**src/rtl/jedro_1_mem_arbiter.sv**
```systemverilog
// Arbiter that lets the jedro_1 IFU and LSU share one single-port RAM.
// LSU wins conflicts unless IFU was denied MAX_STALL times in a row. Define
// JEDRO_1_MEM_ARB_STATS_EN to add the grant and conflict statistics counters.
module jedro_1_mem_arbiter #(
    parameter int ADDR_WIDTH = 32,
    parameter int DATA_WIDTH = 32,
    parameter int MAX_STALL  = 4
) (
    input  logic                    clk_i,
    input  logic                    rstn_i,
    input  logic                    ifu_req_i,
    input  logic [ADDR_WIDTH-1:0]   ifu_addr_i,
    output logic                    ifu_gnt_o,
    output logic                    ifu_rvalid_o,
    output logic [DATA_WIDTH-1:0]   ifu_rdata_o,
    input  logic                    lsu_req_i,
    input  logic                    lsu_we_i,
    input  logic [DATA_WIDTH/8-1:0] lsu_be_i,
    input  logic [ADDR_WIDTH-1:0]   lsu_addr_i,
    input  logic [DATA_WIDTH-1:0]   lsu_wdata_i,
    output logic                    lsu_gnt_o,
    output logic                    lsu_rvalid_o,
    output logic [DATA_WIDTH-1:0]   lsu_rdata_o,
    output logic                    ram_en_o,
    output logic                    ram_we_o,
    output logic [DATA_WIDTH/8-1:0] ram_be_o,
    output logic [ADDR_WIDTH-1:0]   ram_addr_o,
    output logic [DATA_WIDTH-1:0]   ram_wdata_o,
    input  logic [DATA_WIDTH-1:0]   ram_rdata_i
`ifdef JEDRO_1_MEM_ARB_STATS_EN
    ,
    output logic [31:0]             stat_ifu_gnt_o,
    output logic [31:0]             stat_lsu_gnt_o,
    output logic [31:0]             stat_conflict_o
`endif
);

    typedef enum logic [1:0] {
        OWN_IDLE = 2'd0,
        OWN_IFU  = 2'd1,
        OWN_LSU  = 2'd2
    } owner_e;

    owner_e     owner_r;
    owner_e     owner_next_s;
    logic [3:0] stall_cnt_r;
    logic       stall_hit_s;
    logic       ifu_win_s;
    logic       lsu_win_s;

    assign stall_hit_s = (stall_cnt_r >= 4'(MAX_STALL));

    // Grant selection; grants are forced low while reset is asserted
    always_comb begin
        ifu_win_s = 1'b0;
        lsu_win_s = 1'b0;
        if (!rstn_i) begin
            ifu_win_s = 1'b0;
            lsu_win_s = 1'b0;
        end else if (ifu_req_i && lsu_req_i) begin
            if (stall_hit_s) begin
                ifu_win_s = 1'b1;
            end else begin
                lsu_win_s = 1'b1;
            end
        end else if (ifu_req_i) begin
            ifu_win_s = 1'b1;
        end else if (lsu_req_i) begin
            lsu_win_s = 1'b1;
        end else begin
            ifu_win_s = 1'b0;
            lsu_win_s = 1'b0;
        end
    end

    assign ifu_gnt_o = ifu_win_s;
    assign lsu_gnt_o = lsu_win_s;

    // RAM request mux from the winner; fetches are always full-word reads
    always_comb begin
        ram_en_o    = 1'b0;
        ram_we_o    = 1'b0;
        ram_be_o    = '0;
        ram_addr_o  = '0;
        ram_wdata_o = '0;
        if (ifu_win_s) begin
            ram_en_o   = 1'b1;
            ram_be_o   = '1;
            ram_addr_o = ifu_addr_i;
        end else if (lsu_win_s) begin
            ram_en_o    = 1'b1;
            ram_we_o    = lsu_we_i;
            ram_be_o    = lsu_be_i;
            ram_addr_o  = lsu_addr_i;
            ram_wdata_o = lsu_wdata_i;
        end else begin
            ram_en_o = 1'b0;
        end
    end

    // Response owner state register
    always_ff @(posedge clk_i or negedge rstn_i) begin
        if (!rstn_i) begin
            owner_r <= OWN_IDLE;
        end else begin
            owner_r <= owner_next_s;
        end
    end

    // Owner of next cycle's RAM read data
    always_comb begin
        owner_next_s = OWN_IDLE;
        if (ifu_win_s) begin
            owner_next_s = OWN_IFU;
        end else if (lsu_win_s) begin
            owner_next_s = OWN_LSU;
        end else begin
            owner_next_s = OWN_IDLE;
        end
    end

    // Route RAM read data to the requester that owns this cycle's response
    always_comb begin
        ifu_rvalid_o = 1'b0;
        ifu_rdata_o  = '0;
        lsu_rvalid_o = 1'b0;
        lsu_rdata_o  = '0;
        case (owner_r)
            OWN_IFU: begin
                ifu_rvalid_o = 1'b1;
                ifu_rdata_o  = ram_rdata_i;
            end
            OWN_LSU: begin
                lsu_rvalid_o = 1'b1;
                lsu_rdata_o  = ram_rdata_i;
            end
            default: begin
                ifu_rvalid_o = 1'b0;
                lsu_rvalid_o = 1'b0;
            end
        endcase
    end

    // Consecutive IFU denial counter, saturating at 15
    always_ff @(posedge clk_i or negedge rstn_i) begin
        if (!rstn_i) begin
            stall_cnt_r <= 4'd0;
        end else if (ifu_req_i && !ifu_win_s) begin
            stall_cnt_r <= (stall_cnt_r == 4'd15) ? stall_cnt_r : stall_cnt_r + 4'd1;
        end else begin
            stall_cnt_r <= 4'd0;
        end
    end

`ifdef JEDRO_1_MEM_ARB_STATS_EN
    logic [31:0] stat_ifu_gnt_r;
    logic [31:0] stat_lsu_gnt_r;
    logic [31:0] stat_conflict_r;

    // Free-running wrapping grant and conflict counters
    always_ff @(posedge clk_i or negedge rstn_i) begin
        if (!rstn_i) begin
            stat_ifu_gnt_r  <= 32'd0;
            stat_lsu_gnt_r  <= 32'd0;
            stat_conflict_r <= 32'd0;
        end else begin
            stat_ifu_gnt_r  <= stat_ifu_gnt_r + 32'(ifu_win_s);
            stat_lsu_gnt_r  <= stat_lsu_gnt_r + 32'(lsu_win_s);
            stat_conflict_r <= stat_conflict_r + 32'(ifu_req_i & lsu_req_i);
        end
    end

    assign stat_ifu_gnt_o  = stat_ifu_gnt_r;
    assign stat_lsu_gnt_o  = stat_lsu_gnt_r;
    assign stat_conflict_o = stat_conflict_r;
`endif

endmodule

```
**config.mk**
```make
export PLATFORM = ihp-sg13g2
export DESIGN_NAME = jedro_1_mem_arbiter
export DESIGN_NICKNAME = d
export VERILOG_FILES = /design/src/rtl/jedro_1_mem_arbiter.sv
export SDC_FILE = /design/constraint.sdc
export NUM_CORES = 1
export LEC_CHECK = 0
export BUFFER_PORTS_ARGS = -buffer_cell sg13g2_buf_2
export CORE_MARGIN = 22
export CORE_UTILIZATION = 28
export DETAILED_ROUTE_END_ITERATION = 10
export HOLD_SLACK_MARGIN = 0.02
export PLACE_DENSITY = 0.85
export SYNTH_ARGS = -nofsm -noshare
export SYNTH_HDL_FRONTEND = slang
export SYNTH_SLANG_ARGS = --single-unit
```
**constraint.sdc**
```tcl
create_clock -name clk_i -period 0.9 [get_ports clk_i]
set_input_delay 0.18 -clock clk_i [delete_from_list [all_inputs] [get_ports clk_i]]
set_output_delay 0.18 -clock clk_i [all_outputs]
set_load 0.01 [all_outputs]
```
# After elaboration in Yosys (flattened, before gate mapping)
# Cells that the tools add are included.
# totals
register_bits	6
input_bits	137
output_inout_bits	138
# op_classes
addsub	1
order_cmp	1
eq_ne	4
mux	27
reduce_logical	3
# ops
operator	count
$mux 32	6
$mux 4	4
$mux 1	15
$add 4x1->4 const B	1
$eq 4x4->1 const B	1
$ge 4x3->1 const B	1
$mux 2	2
$eq 2x1->1 const B	1
$eq 2x2->1 const B	1
$logic_and 1x1->1	2
$ne 2x2->1 const B	1
$logic_not 1->1	1

# Longest topological paths before layout
# Gate-level depths: netlist (run 1).
# logic_depth
ltp_word	7
ltp_mapped	6
mapped_depth_nobuf	3

# Least setup slack after synthesis (run 1)
# OpenSTA, ideal clock, no wires.
# synth_path
path_type	reg2out
startpoint	register stall_cnt_r[2]
endpoint	output port ram_wdata_o[10]
t_arrival_ps	765
required_ps	720
setup_slack_ps	-45
stages_incl_launch_ff	7
path_buffers	3
path_cell_list	dfrbpq_1 o21ai_1 buf_2 and2_1 buf_8 buf_8 and2_1
# synth_between
elab_chain_len	6
elab_cells_between_ends	9
# synth_lines
element	line_no	source
from (decl)	46	logic [3:0] stall_cnt_r;
from (signal assigned)	149	stall_cnt_r <= (stall_cnt_r == 4'd15) ? stall_cnt_r : stall_cnt_r + 4'd1;
$ge 4x3->1	51	assign stall_hit_s = (stall_cnt_r >= 4'(MAX_STALL));
$mux 1	61	if (stall_hit_s) begin
$mux 1	60	end else if (ifu_req_i && lsu_req_i) begin
$mux 1	57	if (!rstn_i) begin
net lsu_gnt_o	21	output logic lsu_gnt_o,
$mux 32	90	end else if (lsu_win_s) begin
$mux 32	86	if (ifu_win_s) begin
to (decl)	28	output logic [DATA_WIDTH-1:0] ram_wdata_o,
# The timed path passes the listed nets, and every way through them passes these cells.

# Worst setup path in the final report (run 1)
# layout_path
startpoint	register stall_cnt_r[3]
endpoint	output port ram_wdata_o[13]
# layout_between
elab_chain_len	6
elab_cells_between_ends	9
# layout_lines
element	line_no
$ge 4x3->1 *	51
$mux 1	61
$mux 1	60
$mux 1	57
$mux 32	90
$mux 32 *	86
# Every way passes the cells marked *; elsewhere a longest branch is shown, timed or not.

==> out/qor.txt, run 1 <==
status = finished, violations left
failing checks = negative setup slack
Cells after Synth = 222
max-capacitance violation count = 0
Core Region = 8580 um^2
r2r worst-path depth = 4
Global Route Usage Sum = 11.0%
CP max-delay cell = and2_2
area occupied by multi-input gates = 1990 um^2
register-to-register setup slack = 0.03 ns
endpoint class of the critical path = output port
CTS buffer count = 3
worst min-delay path startpoint = stall_cnt_r[0]$_DFFE_PN0P_
number of inserted diodes = 0
First-pass DRT Iterations = 4
Nets = 680
highest net fanout along the worst path = 8
largest net degree at the start of global routing = 9
CP arrival = 1.04 ns
vias in the first global route = 2710
CP cell instances = o21ai_1 > and2_2 > buf_4 > and2_1 > buf_2
CTS tree = built
WL per Instance = 31.7 um
tap cells = 0
root buf cell = buf_4
min-delay worst type = reg -> reg
share of post-route cells with drive strength above 1 = 61.4%
Final Setup Violations = 137
final hold viol count = 0
reg-to-reg endpoint = owner_r[1]$_DFF_PN0_
Seq. cell area = 299 um^2
syn_area_per_cell = 11.4 um^2
Remaining DRCs = 0
Netlist cell types = 16
area delta synth->final = 139%
Mapped Area = 2530 um^2
Synth Warn # = 1
R2R Path Start = stall_cnt_r[3]$_DFFE_PN0P_
global-route wire length before repair = 22700 um
Initial Utilization = 29.4%
Reg clk slew, reported paths = 0.03 ns
flops & latches, synth = 6
DRT iter0 DRCs = 219
pwr/cell area = 245 nW/um^2
fin. max-slew vios = 0
Total Wirelength = 17200 um
Metal2 WL = 7880 um
Fill cells = 411
GRT overflow = 0
Fin Setup TNS = -27.60 ns
Metal3 WL post-DR = 8780 um
die height = 139 um
top-area cell type share of the netlist area = 35.9%
CTS H-tree depth = 1
Net Count, Synth = 359
commonest non-fill, non-tap cell in the layout = buf_2
DP HPWL = 14600 um
Peak supply drop = 0.00120 V
CP Class = reg -> out
Crit path largest cell delay = 0.21 ns
RSZ-0062 raised after global routing = true
P_leak = 0.233 uW
Worst-Margin Slew = 0.158 ns
pins over their fanout limit = 0
num ports = 275
Die W = 139 um
max_slew headroom = 93.7%
pre-CTS WS = -0.259 ns
worst hold stages = 2
Fmax = 0.820 GHz
Post-Layout Inst Area = 6040 um^2
WP data required = 0.72 ns
final period utilization = 136%
Seq/Total Area, Yosys = 11.6%
Clock Latency Late Sink = 0.16 ns
clock tree buffer depth = 2
final setup margin = -0.320 ns
Placed Area = 5430 um^2
Yosys top cell by area = and2_1
Startpoint Class = register
Std-Cell Rows = 24
vias = 2763
CTS sink count = 6
initial antenna violation count = 0
total placed cells including tap cells = 528
WL Metal4 = 506 um
Pwr Total = 1480 uW
clk_skew = 0.000892 ns
GPL Wtd Cong = 0.691
WHS Endpoint = stall_cnt_r[1]$_DFFE_PN0P_
post-layout minimum cycle time = 1.22 ns
Final Non-Filler Cells = 542
Area contributors post-synth = and2_1, a21o_1, and3_1
Port Buffers = 274
drt via density = 5.10
ANT nets after route = 0
Die ar. = 19300 um^2
most frequent cells in the layout = buf_2, and2_1, a21o_1
-- report_power, final --
| part | internal (uW) | total (uW) | switching (uW) |
|---|---|---|---|
| Clock | 134 | 201 | 67.3 |
| Combinational | 531 | 898 | 368 |
| Sequential | 376 | 383 | 6.98 |
| Total | 1040 | 1480 | 442 |
-- through the flow --
stage / util [%] / hold WS [ns]
after floorplan: - / 0.277
after global placement: 63.2 / 0.331
after detailed placement: 63.2 / 0.342
after CTS: 68.4 / 0.351
after global routing: 70.4 / 0.405
final: 70.4 / 0.389
-- critical path: cells and delay by family, from the launching register on --
kind / cells / cell delay [ns]
flops: 1 / 0.18
compound gates: 1 / 0.15
simple gates: 2 / 0.31
buf+inv: 2 / 0.23
-- cell type report --
type / instances / area share [%]
Timing Repair Buffer: 340 / 60.8
Inverter: 4 / 0.360
Clock buffer: 4 / 0.841
Sequential cell: 6 / 4.95
Multi-Input combinational cell: 188 / 33.0
-- flip-flops by register name (all words and copies together), names as in the netlist --
register / flops
owner_r: 2
stall_cnt_r: 4
-- repair_timing --
action                     CTS  global route
resized for setup           36            17
setup buffers                7             5
setup endpoints to repair  138           142
pin swaps                   80            14
hold buffers                 0             0
-- layer usage --
metal	global-route usage (%)	share of wire, %
Metal3	19.8	51
Metal2	24.7	46
Metal4	0	2.9
Metal5	0	0.029
-- kinds of logic (layout without fill, tap and decap cells) --
logic type             after synthesis  after routing  synth area share (%)
AOI/OAI and AO/OA                   42             42                  20.3
buffers and inverters               28            348                  11.2
DFF                                  6              6                  11.6
and+or+nand+nor                    146            146                  56.9
-- cells in the mapped netlist --
library cell,instances
o21ai_1,2
and2_1,100
and3_1,32
nand2_1,2
nor3_1,3
a21oi_1,4
buf_8,4
buf_1,8
nor2b_1,3
nor4_1,2
nand3_1,2
dfrbpq_1,6
buf_2,12
inv_1,4
a21o_1,36
nor2_1,2
-- worst max-delay path by stage --
stage / start / to / cells after the start
floorplan: stall_cnt_r[3]$_DFFE_PN0P_ / ram_wdata_o[10] / 6
global placement: rstn_i / ram_we_o / 6
detailed placement: stall_cnt_r[3]$_DFFE_PN0P_ / ram_addr_o[25] / 7
CTS: stall_cnt_r[2]$_DFFE_PN0P_ / ram_addr_o[28] / 7
global route: stall_cnt_r[3]$_DFFE_PN0P_ / ram_addr_o[28] / 7
finish: stall_cnt_r[3]$_DFFE_PN0P_ / ram_wdata_o[13] / 5
Power figures use the tool's default switching activity.
==> inputs of run 2 (changes only) <==
- ABC_AREA: not set -> 0
- CORE_ASPECT_RATIO: not set -> 0.9
- CORE_MARGIN: 22 -> 20
==> run 2 against run 1 <==
Net effect:
- the flow still finishes with violations (negative setup slack)
- cell count shrank 0.18%
- global-route usage increased by 0.48 points
- non-clock buffer count fell by 1
- first-iteration DRC count grew 4.1%
- die area shrank 5.6%
- register-to-register slack barely moved
- combinational power increased by 3.3%
- worst hold slack got worse by 0.097 ns
- sequential cell count did not move
- cell area is 1.4% higher
- critical path depth is 2 higher
- worst setup slack worse by 0.0095 ns
- critical endpoint is now ram_addr_o[8]
- largest power group unchanged
- highest routed layer unchanged
==> out/qor.txt, run 2 (synthesized netlist as in run 1, its figures left out) <==
Std-Cell Rows = 23 (-4.2%)
tap cells = 0 (unchanged)
most frequent cells in the layout = buf_2, and2_1, a21o_1
area delta synth->final = 143%
max_slew headroom = 91.7% (-2.0 points)
min-delay worst type = in -> reg
CTS H-tree depth = 1 (unchanged)
P_leak = 0.237 uW (+1.9%)
WP data required = 0.72 ns (about the same)
global-route wire length before repair = 22700 um (about the same)
highest net fanout along the worst path = 8 (unchanged)
drt via density = 5.16 (+1.2%)
clk_skew = 0.00126 ns (+0.000373 ns)
endpoint class of the critical path = output port
Initial Utilization = 29.1% (-0.34 points)
fin. max-slew vios = 0 (unchanged)
pwr/cell area = 247 nW/um^2 (+0.78%)
CP Class = reg -> out
Worst-Margin Slew = 0.208 ns (+0.0498 ns)
worst hold stages = 4 (+2)
Clock Latency Late Sink = 0.16 ns (about the same)
Peak supply drop = 0.00184 V (+53%)
pins over their fanout limit = 0 (unchanged)
DP HPWL = 14000 um (-4.2%)
Startpoint Class = register
final setup margin = -0.330 ns (-0.00949 ns)
clock tree buffer depth = 2 (unchanged)
Post-Layout Inst Area = 6130 um^2 (+1.4%)
First-pass DRT Iterations = 6 (+2)
Port Buffers = 274 (unchanged)
GRT overflow = 0 (unchanged)
vias = 2791 (+1.0%)
Core Region = 8680 um^2 (+1.2%)
Crit path largest cell delay = 0.19 ns (-0.02 ns)
RSZ-0062 raised after global routing = true
Global Route Usage Sum = 11.5% (+0.48 points)
Final Core Density = 70.6% (+0.14 points)
Reg clk slew, reported paths = 0.03 ns (about the same)
Nets = 679 (-0.15%)
DRT iter0 DRCs = 228 (+4.1%)
status = finished, violations left
share of post-route cells with drive strength above 1 = 61.6% (+0.11 points)
Fill cells = 408 (-0.73%)
vias in the first global route = 2718 (+0.30%)
largest net degree at the start of global routing = 9 (unchanged)
max-capacitance violation count = 0 (unchanged)
R2R Path Start = stall_cnt_r[2]$_DFFE_PN0P_
Top Registers = stall_cnt_r (4), owner_r (2)
root buf cell = buf_4
Die ar. = 18200 um^2 (-5.6%)
worst hold margin = 0.292 ns (-0.0968 ns)
largest register by flop count = stall_cnt_r
Fin Setup TNS = -28.39 ns (-0.787 ns)
Final Non-Filler Cells = 541 (-0.18%)
post-layout minimum cycle time = 1.23 ns (+0.00949 ns)
commonest non-fill, non-tap cell in the layout = buf_2
num ports = 275 (unchanged)
WL per Instance = 30.7 um (-3.1%)
GPL Wtd Cong = 0.673 (-2.6%)
Remaining DRCs = 0 (unchanged)
CP arrival = 1.05 ns (about the same)
worst min-delay path startpoint = rstn_i
Critical Path Start = stall_cnt_r[3]$_DFFE_PN0P_
CP cell instances = buf_1 > nor2_2 > a21oi_2 > buf_8 > buf_2 > a21o_1 > buf_2
Final Setup Violations = 137 (unchanged)
final period utilization = 137% (+1.1 points)
max FFs per register = 4 (unchanged)
failing checks = negative setup slack
CP max-delay cell = dfrbpq_2
die height = 130 um (-6.4%)
final hold viol count = 0 (unchanged)
Total Wirelength = 16600 um (-3.3%)
Die W = 140 um (+0.82%)
CTS buffer count = 3 (unchanged)
Placed Area = 5310 um^2 (-2.2%)
r2r worst-path depth = 4 (unchanged)
number of inserted diodes = 0 (unchanged)
Fmax = 0.813 GHz (-0.77%)
CTS tree = built
ANT nets after route = 0 (unchanged)
Critical Path Most Common Cell = buf_2
CTS sink count = 6 (unchanged)
total placed cells including tap cells = 528 (unchanged)
initial antenna violation count = 0 (unchanged)
==> run 2: power breakdown <==
part	total, uW	switching [uW]	internal [uW]
logic	928	371	557
registers	382	6.71	375
clock network	204	70.0	134
==> run 2: layout make-up <==
type | instances | area (um^2) | area share [%]
sequential | 6 | 299 | 4.89
multi-input combinational | 188 | 1980 | 32.4
timing repair buffer | 339 | 3770 | 61.6
clock buffer | 4 | 50.8 | 0.829
inverter | 4 | 21.8 | 0.355
==> run 2: path summary, 6_finish.rpt <==
kind                            slack, ns                          to
max in group asynchronous            0.45  stall_cnt_r[1]$_DFFE_PN0P_
worst min register to register       0.36  stall_cnt_r[1]$_DFFE_PN0P_
worst max register to register       0.02        owner_r[1]$_DFF_PN0_
min in group asynchronous            0.43  stall_cnt_r[2]$_DFFE_PN0P_
worst min-delay path                 0.29        owner_r[0]$_DFF_PN0_
worst max-delay path                -0.33               ram_addr_o[8]
==> run 2: through the flow <==
stage,setup slack (ns),total power (uW)
after floorplan,-0.0148,671
after global placement,-0.203,1130
after detailed placement,-0.299,1150
after CTS,-0.329,1470
after global routing,-0.411,1590
final,-0.330,1510
==> run 2: repair_timing <==
| item | in CTS | in global routing |
|---|---|---|
| setup buffers | 9 | 2 |
| pin swaps | 113 | 8 |
| hold buffers | 0 | 0 |
| setup endpoints to repair | 139 | 141 |
| resized for setup | 55 | 12 |
==> run 2: routing by layer <==
layer	wire length [um]	GRT usage, %	vias to the layer above
Metal1	-	-	1376
Metal2	8030	26.6	1318
Metal3	8110	19.8	95
Metal4	461	0.327	2
Metal5	9	0	-
==> run 2: critical path: cells and delay by family (launching register included) <==
kind / cells / cell delay (ns)
AND/OR/NAND/NOR: 1 / 0.06
flip-flops: 1 / 0.19
AO/OA/AOI/OAI: 2 / 0.22
buffers and inverters: 4 / 0.42
==> inputs of run 3 (changes only) <==
- BUFFER_PORTS_ARGS: -buffer_cell sg13g2_buf_2 -> -buffer_cell sg13g2_buf_4
==> run 3 against run 2 <==
Net effect:
- the flow now stops in global routing (5_1_grt)
- synthesized cell count unchanged
- area after synthesis unchanged
==> out/qor.txt, run 3 <==
CTS H-tree depth = 1 (unchanged)
Port Buffers = 274 (unchanged)
Std-Cell Rows = 23 (unchanged)
top cells by instance count after synthesis = and2_1, a21o_1, and3_1, buf_2, buf_1
Tool Error = [ERROR DPL-0033] detailed placement checks failed during check placement.
clock tree buffer depth = 2 (unchanged)
Synth Warn # = 1 (unchanged)
Initial Utilization = 29.1% (unchanged)
Yosys top cell by area = and2_1
GR repair worst EP = ram_wdata_o[5]
Seq/Total Area, Yosys = 11.6% (unchanged)
flops & latches, synth = 6 (unchanged)
failing step = global routing (5_1_grt)
root buf cell = buf_4
initial antenna violation count = 0
Netlist cell types = 16 (unchanged)
die height = 130 um (unchanged)
CTS sink count = 6 (unchanged)
Die W = 140 um (unchanged)
pre-CTS WS = -0.248 ns (+0.0512 ns)
most frequent cell after synthesis = and2_1
largest net degree at the start of global routing = 9
Mapped Area = 2530 um^2 (unchanged)
CTS buffer count = 3 (unchanged)
status = aborted with a tool error
Worst-path end type = top-level output
Placed Area = 6840 um^2 (+29%)
top-area cell type share of the netlist area = 35.9% (unchanged)
DP HPWL = 15800 um (+13%)
Net Count, Synth = 359 (unchanged)
syn_area_per_cell = 11.4 um^2 (unchanged)
num ports = 275 (unchanged)
ys flop type = dfrbpq_1
Cells after Synth = 222 (unchanged)
GPL Wtd Cong = 0.684 (+1.7%)
Area contributors post-synth = and2_1, a21o_1, and3_1
==> run 3: cell counts after synthesis <==
No cell type changed its count.
==> run 3: per-stage QoR <==
step           std cells  setup TNS (ns)
4_1_cts              538          -27.65
3_5_place_dp         526          -15.00
3_3_place_gp         524          -11.66
2_1_floorplan        222          -0.418
==> run 3: what timing repair did <==
action | 4_1_cts
pin swaps | 73
endpoints found under the hold margin | 0
setup buffers | 9
setup endpoints to repair | 138
gates resized for setup | 117
hold buffers | 0
==> run 3: kinds of logic after synthesis <==
group	count (synthesis)	synth area share [%]
simple gates	146	56.9
buf+inv	28	11.2
flops	6	11.6
compound gates	42	20.3
==> inputs of run 4 (changes only) <==
- CORE_ASPECT_RATIO: 0.9 -> not set
- CORE_UTILIZATION: 28 -> 30
- HOLD_SLACK_MARGIN: 0.02 -> not set
- PLACE_DENSITY: 0.85 -> not set
- PLACE_DENSITY_LB_ADDON: not set -> 0.15
- clock period: 0.9 -> 1.2 ns (I/O delays scaled with it)
==> run 4 against run 3 <==
Net effect:
- the flow now finishes, with violations (negative setup slack)
==> out/qor.txt, run 4 (synthesized netlist as in run 1, its figures left out) <==
status = finished, violations left
failing checks = negative setup slack
Clock Latency Late Sink = 0.15 ns
Initial Utilization = 31.9% (+2.8 points)
WP data required = 0.96 ns
CTS tree = built
final period utilization = 114%
Global Route Usage Sum = 14.3%
Fmax = 0.731 GHz
tap cells = 0
Nets = 663
Reg clk slew, reported paths = 0.03 ns
worst min-delay path startpoint = ifu_req_i
DRT iter0 DRCs = 286
worst hold margin = 0.318 ns
Port Buffers = 274 (unchanged)
First-pass DRT Iterations = 4
Metal3 WL post-DR = 9270 um
pins over their fanout limit = 0
final hold viol count = 0
CTS H-tree depth = 1 (unchanged)
num ports = 275 (unchanged)
max_slew headroom = 93.2%
GPL Wtd Cong = 0.655 (-4.2%)
Std-Cell Rows = 23 (unchanged)
Final Setup Violations = 69
final setup margin = -0.168 ns
Startpoint Class = register
hold_buf cts = 0 (unchanged)
Remaining DRCs = 0
Total Wirelength = 21900 um
Worst-Margin Slew = 0.170 ns
Placed Area = 6620 um^2 (-3.2%)
highest net fanout along the worst path = 6
Metal2 WL = 10800 um
CP cell instances = o21ai_1 > buf_4 > buf_8 > and3_1 > a21o_1 > buf_8
Core Region = 7930 um^2
largest net degree at the start of global routing = 9
area delta synth->final = 198%
CTS buffer count = 3 (unchanged)
Die W = 132 um (-6.0%)
Post-Layout Inst Area = 7530 um^2
max-capacitance violation count = 0
Die ar. = 17400 um^2
Critical Path Start = stall_cnt_r[2]$_DFFE_PN0P_
min-delay worst type = in -> reg
CP bufs+invs = 3
Top Registers = stall_cnt_r (4), owner_r (2)
WL per Instance = 41.8 um
share of post-route cells with drive strength above 1 = 61.1%
max FFs per register = 4
fin. max-slew vios = 0
vias in the first global route = 2849
delay-heaviest family, CP = buffers and inverters
root buf cell = buf_4
clock tree buffer depth = 2 (unchanged)
most frequent cells in the layout = buf_4, and2_1, buf_8
RSZ-0062 raised after global routing = true
Critical Path Most Common Cell = buf_8
die height = 132 um (+1.3%)
R2R Path Start = stall_cnt_r[2]$_DFFE_PN0P_
CTS sink count = 6 (unchanged)
ANT nets after route = 0
WL Metal4 = 1820 um
Crit path largest cell delay = 0.19 ns
commonest non-fill, non-tap cell in the layout = buf_4
endpoint class of the critical path = output port
vias = 3150
initial antenna violation count = 0
drt via density = 6.01
number of inserted diodes = 0
DP HPWL = 15400 um (-2.8%)
global-route wire length before repair = 26300 um
CP arrival = 1.13 ns
pwr/cell area = 183 nW/um^2
post-layout minimum cycle time = 1.37 ns
Peak supply drop = 0.00512 V
clk_skew = 0.000707 ns
CP Class = reg -> out
largest register by flop count = stall_cnt_r
Pwr Total = 1380 uW
CP max-delay cell = dfrbpq_2
P_leak = 0.173 uW
GRT overflow = 0
run 4: path summary, 6_finish.rpt:
kind                       cells past startpoint  slack (ns)                          to
min in group asynchronous                      2        0.36        owner_r[1]$_DFF_PN0_
max reg2reg                                    4        0.30        owner_r[1]$_DFF_PN0_
max                                            6       -0.17              ram_addr_o[13]
max in group asynchronous                      2        0.71  stall_cnt_r[1]$_DFFE_PN0P_
min                                            3        0.32  stall_cnt_r[3]$_DFFE_PN0P_
min reg2reg                                    2        0.43  stall_cnt_r[1]$_DFFE_PN0P_
run 4: what timing repair did:
| item | 4_1_cts | 5_1_grt |
|---|---|---|
| setup endpoints to repair | 98 | 92 |
| cloned | 0 | 0 |
| gates resized for setup | 66 | 40 |
| setup buffers | 4 | 4 |
| pin swaps | 40 | 25 |
run 4: per-layer routing:
metal   global-route usage, %  share of wire [%]  vias to the layer above
Metal1                      -                  -                     1343
Metal2                   35.7                 49                     1588
Metal3                   22.5                 42                      219
Metal4                  0.810                8.3                        0
Metal5                      0                  0                        -
run 4: cell type report:
type	instances	area [um^2]
timing repair buffer	323	5200
multi-input combinational	188	1970
fill	129	399
sequential	6	299
clock buffer	3	43.5
inverter	4	21.8
run 4: power by group:
group	switching (uW)	internal (uW)	total (uW)
Sequential	7.36	282	289
Clock	46.0	90.9	137
Combinational	332	617	949
Total	385	990	1380
run 4: per-stage QoR:
stage                     cells  setup TNS, ns  worst slack (ns)  utilization (%)
after floorplan             222              0             0.181                -
after global placement      512         -0.310           -0.0298             83.5
after detailed placement    513         -0.888           -0.0511             83.5
after CTS                   520          -2.82           -0.0641             90.9
after global routing        524         -10.75            -0.203             95.0
final                       524          -6.94            -0.168             95.0
run 4: worst min-delay path: cells and delay by family:
kind | cells | cell delay (ns)
buffers and inverters | 2 | 0.14
and+or+nand+nor | 1 | 0.05
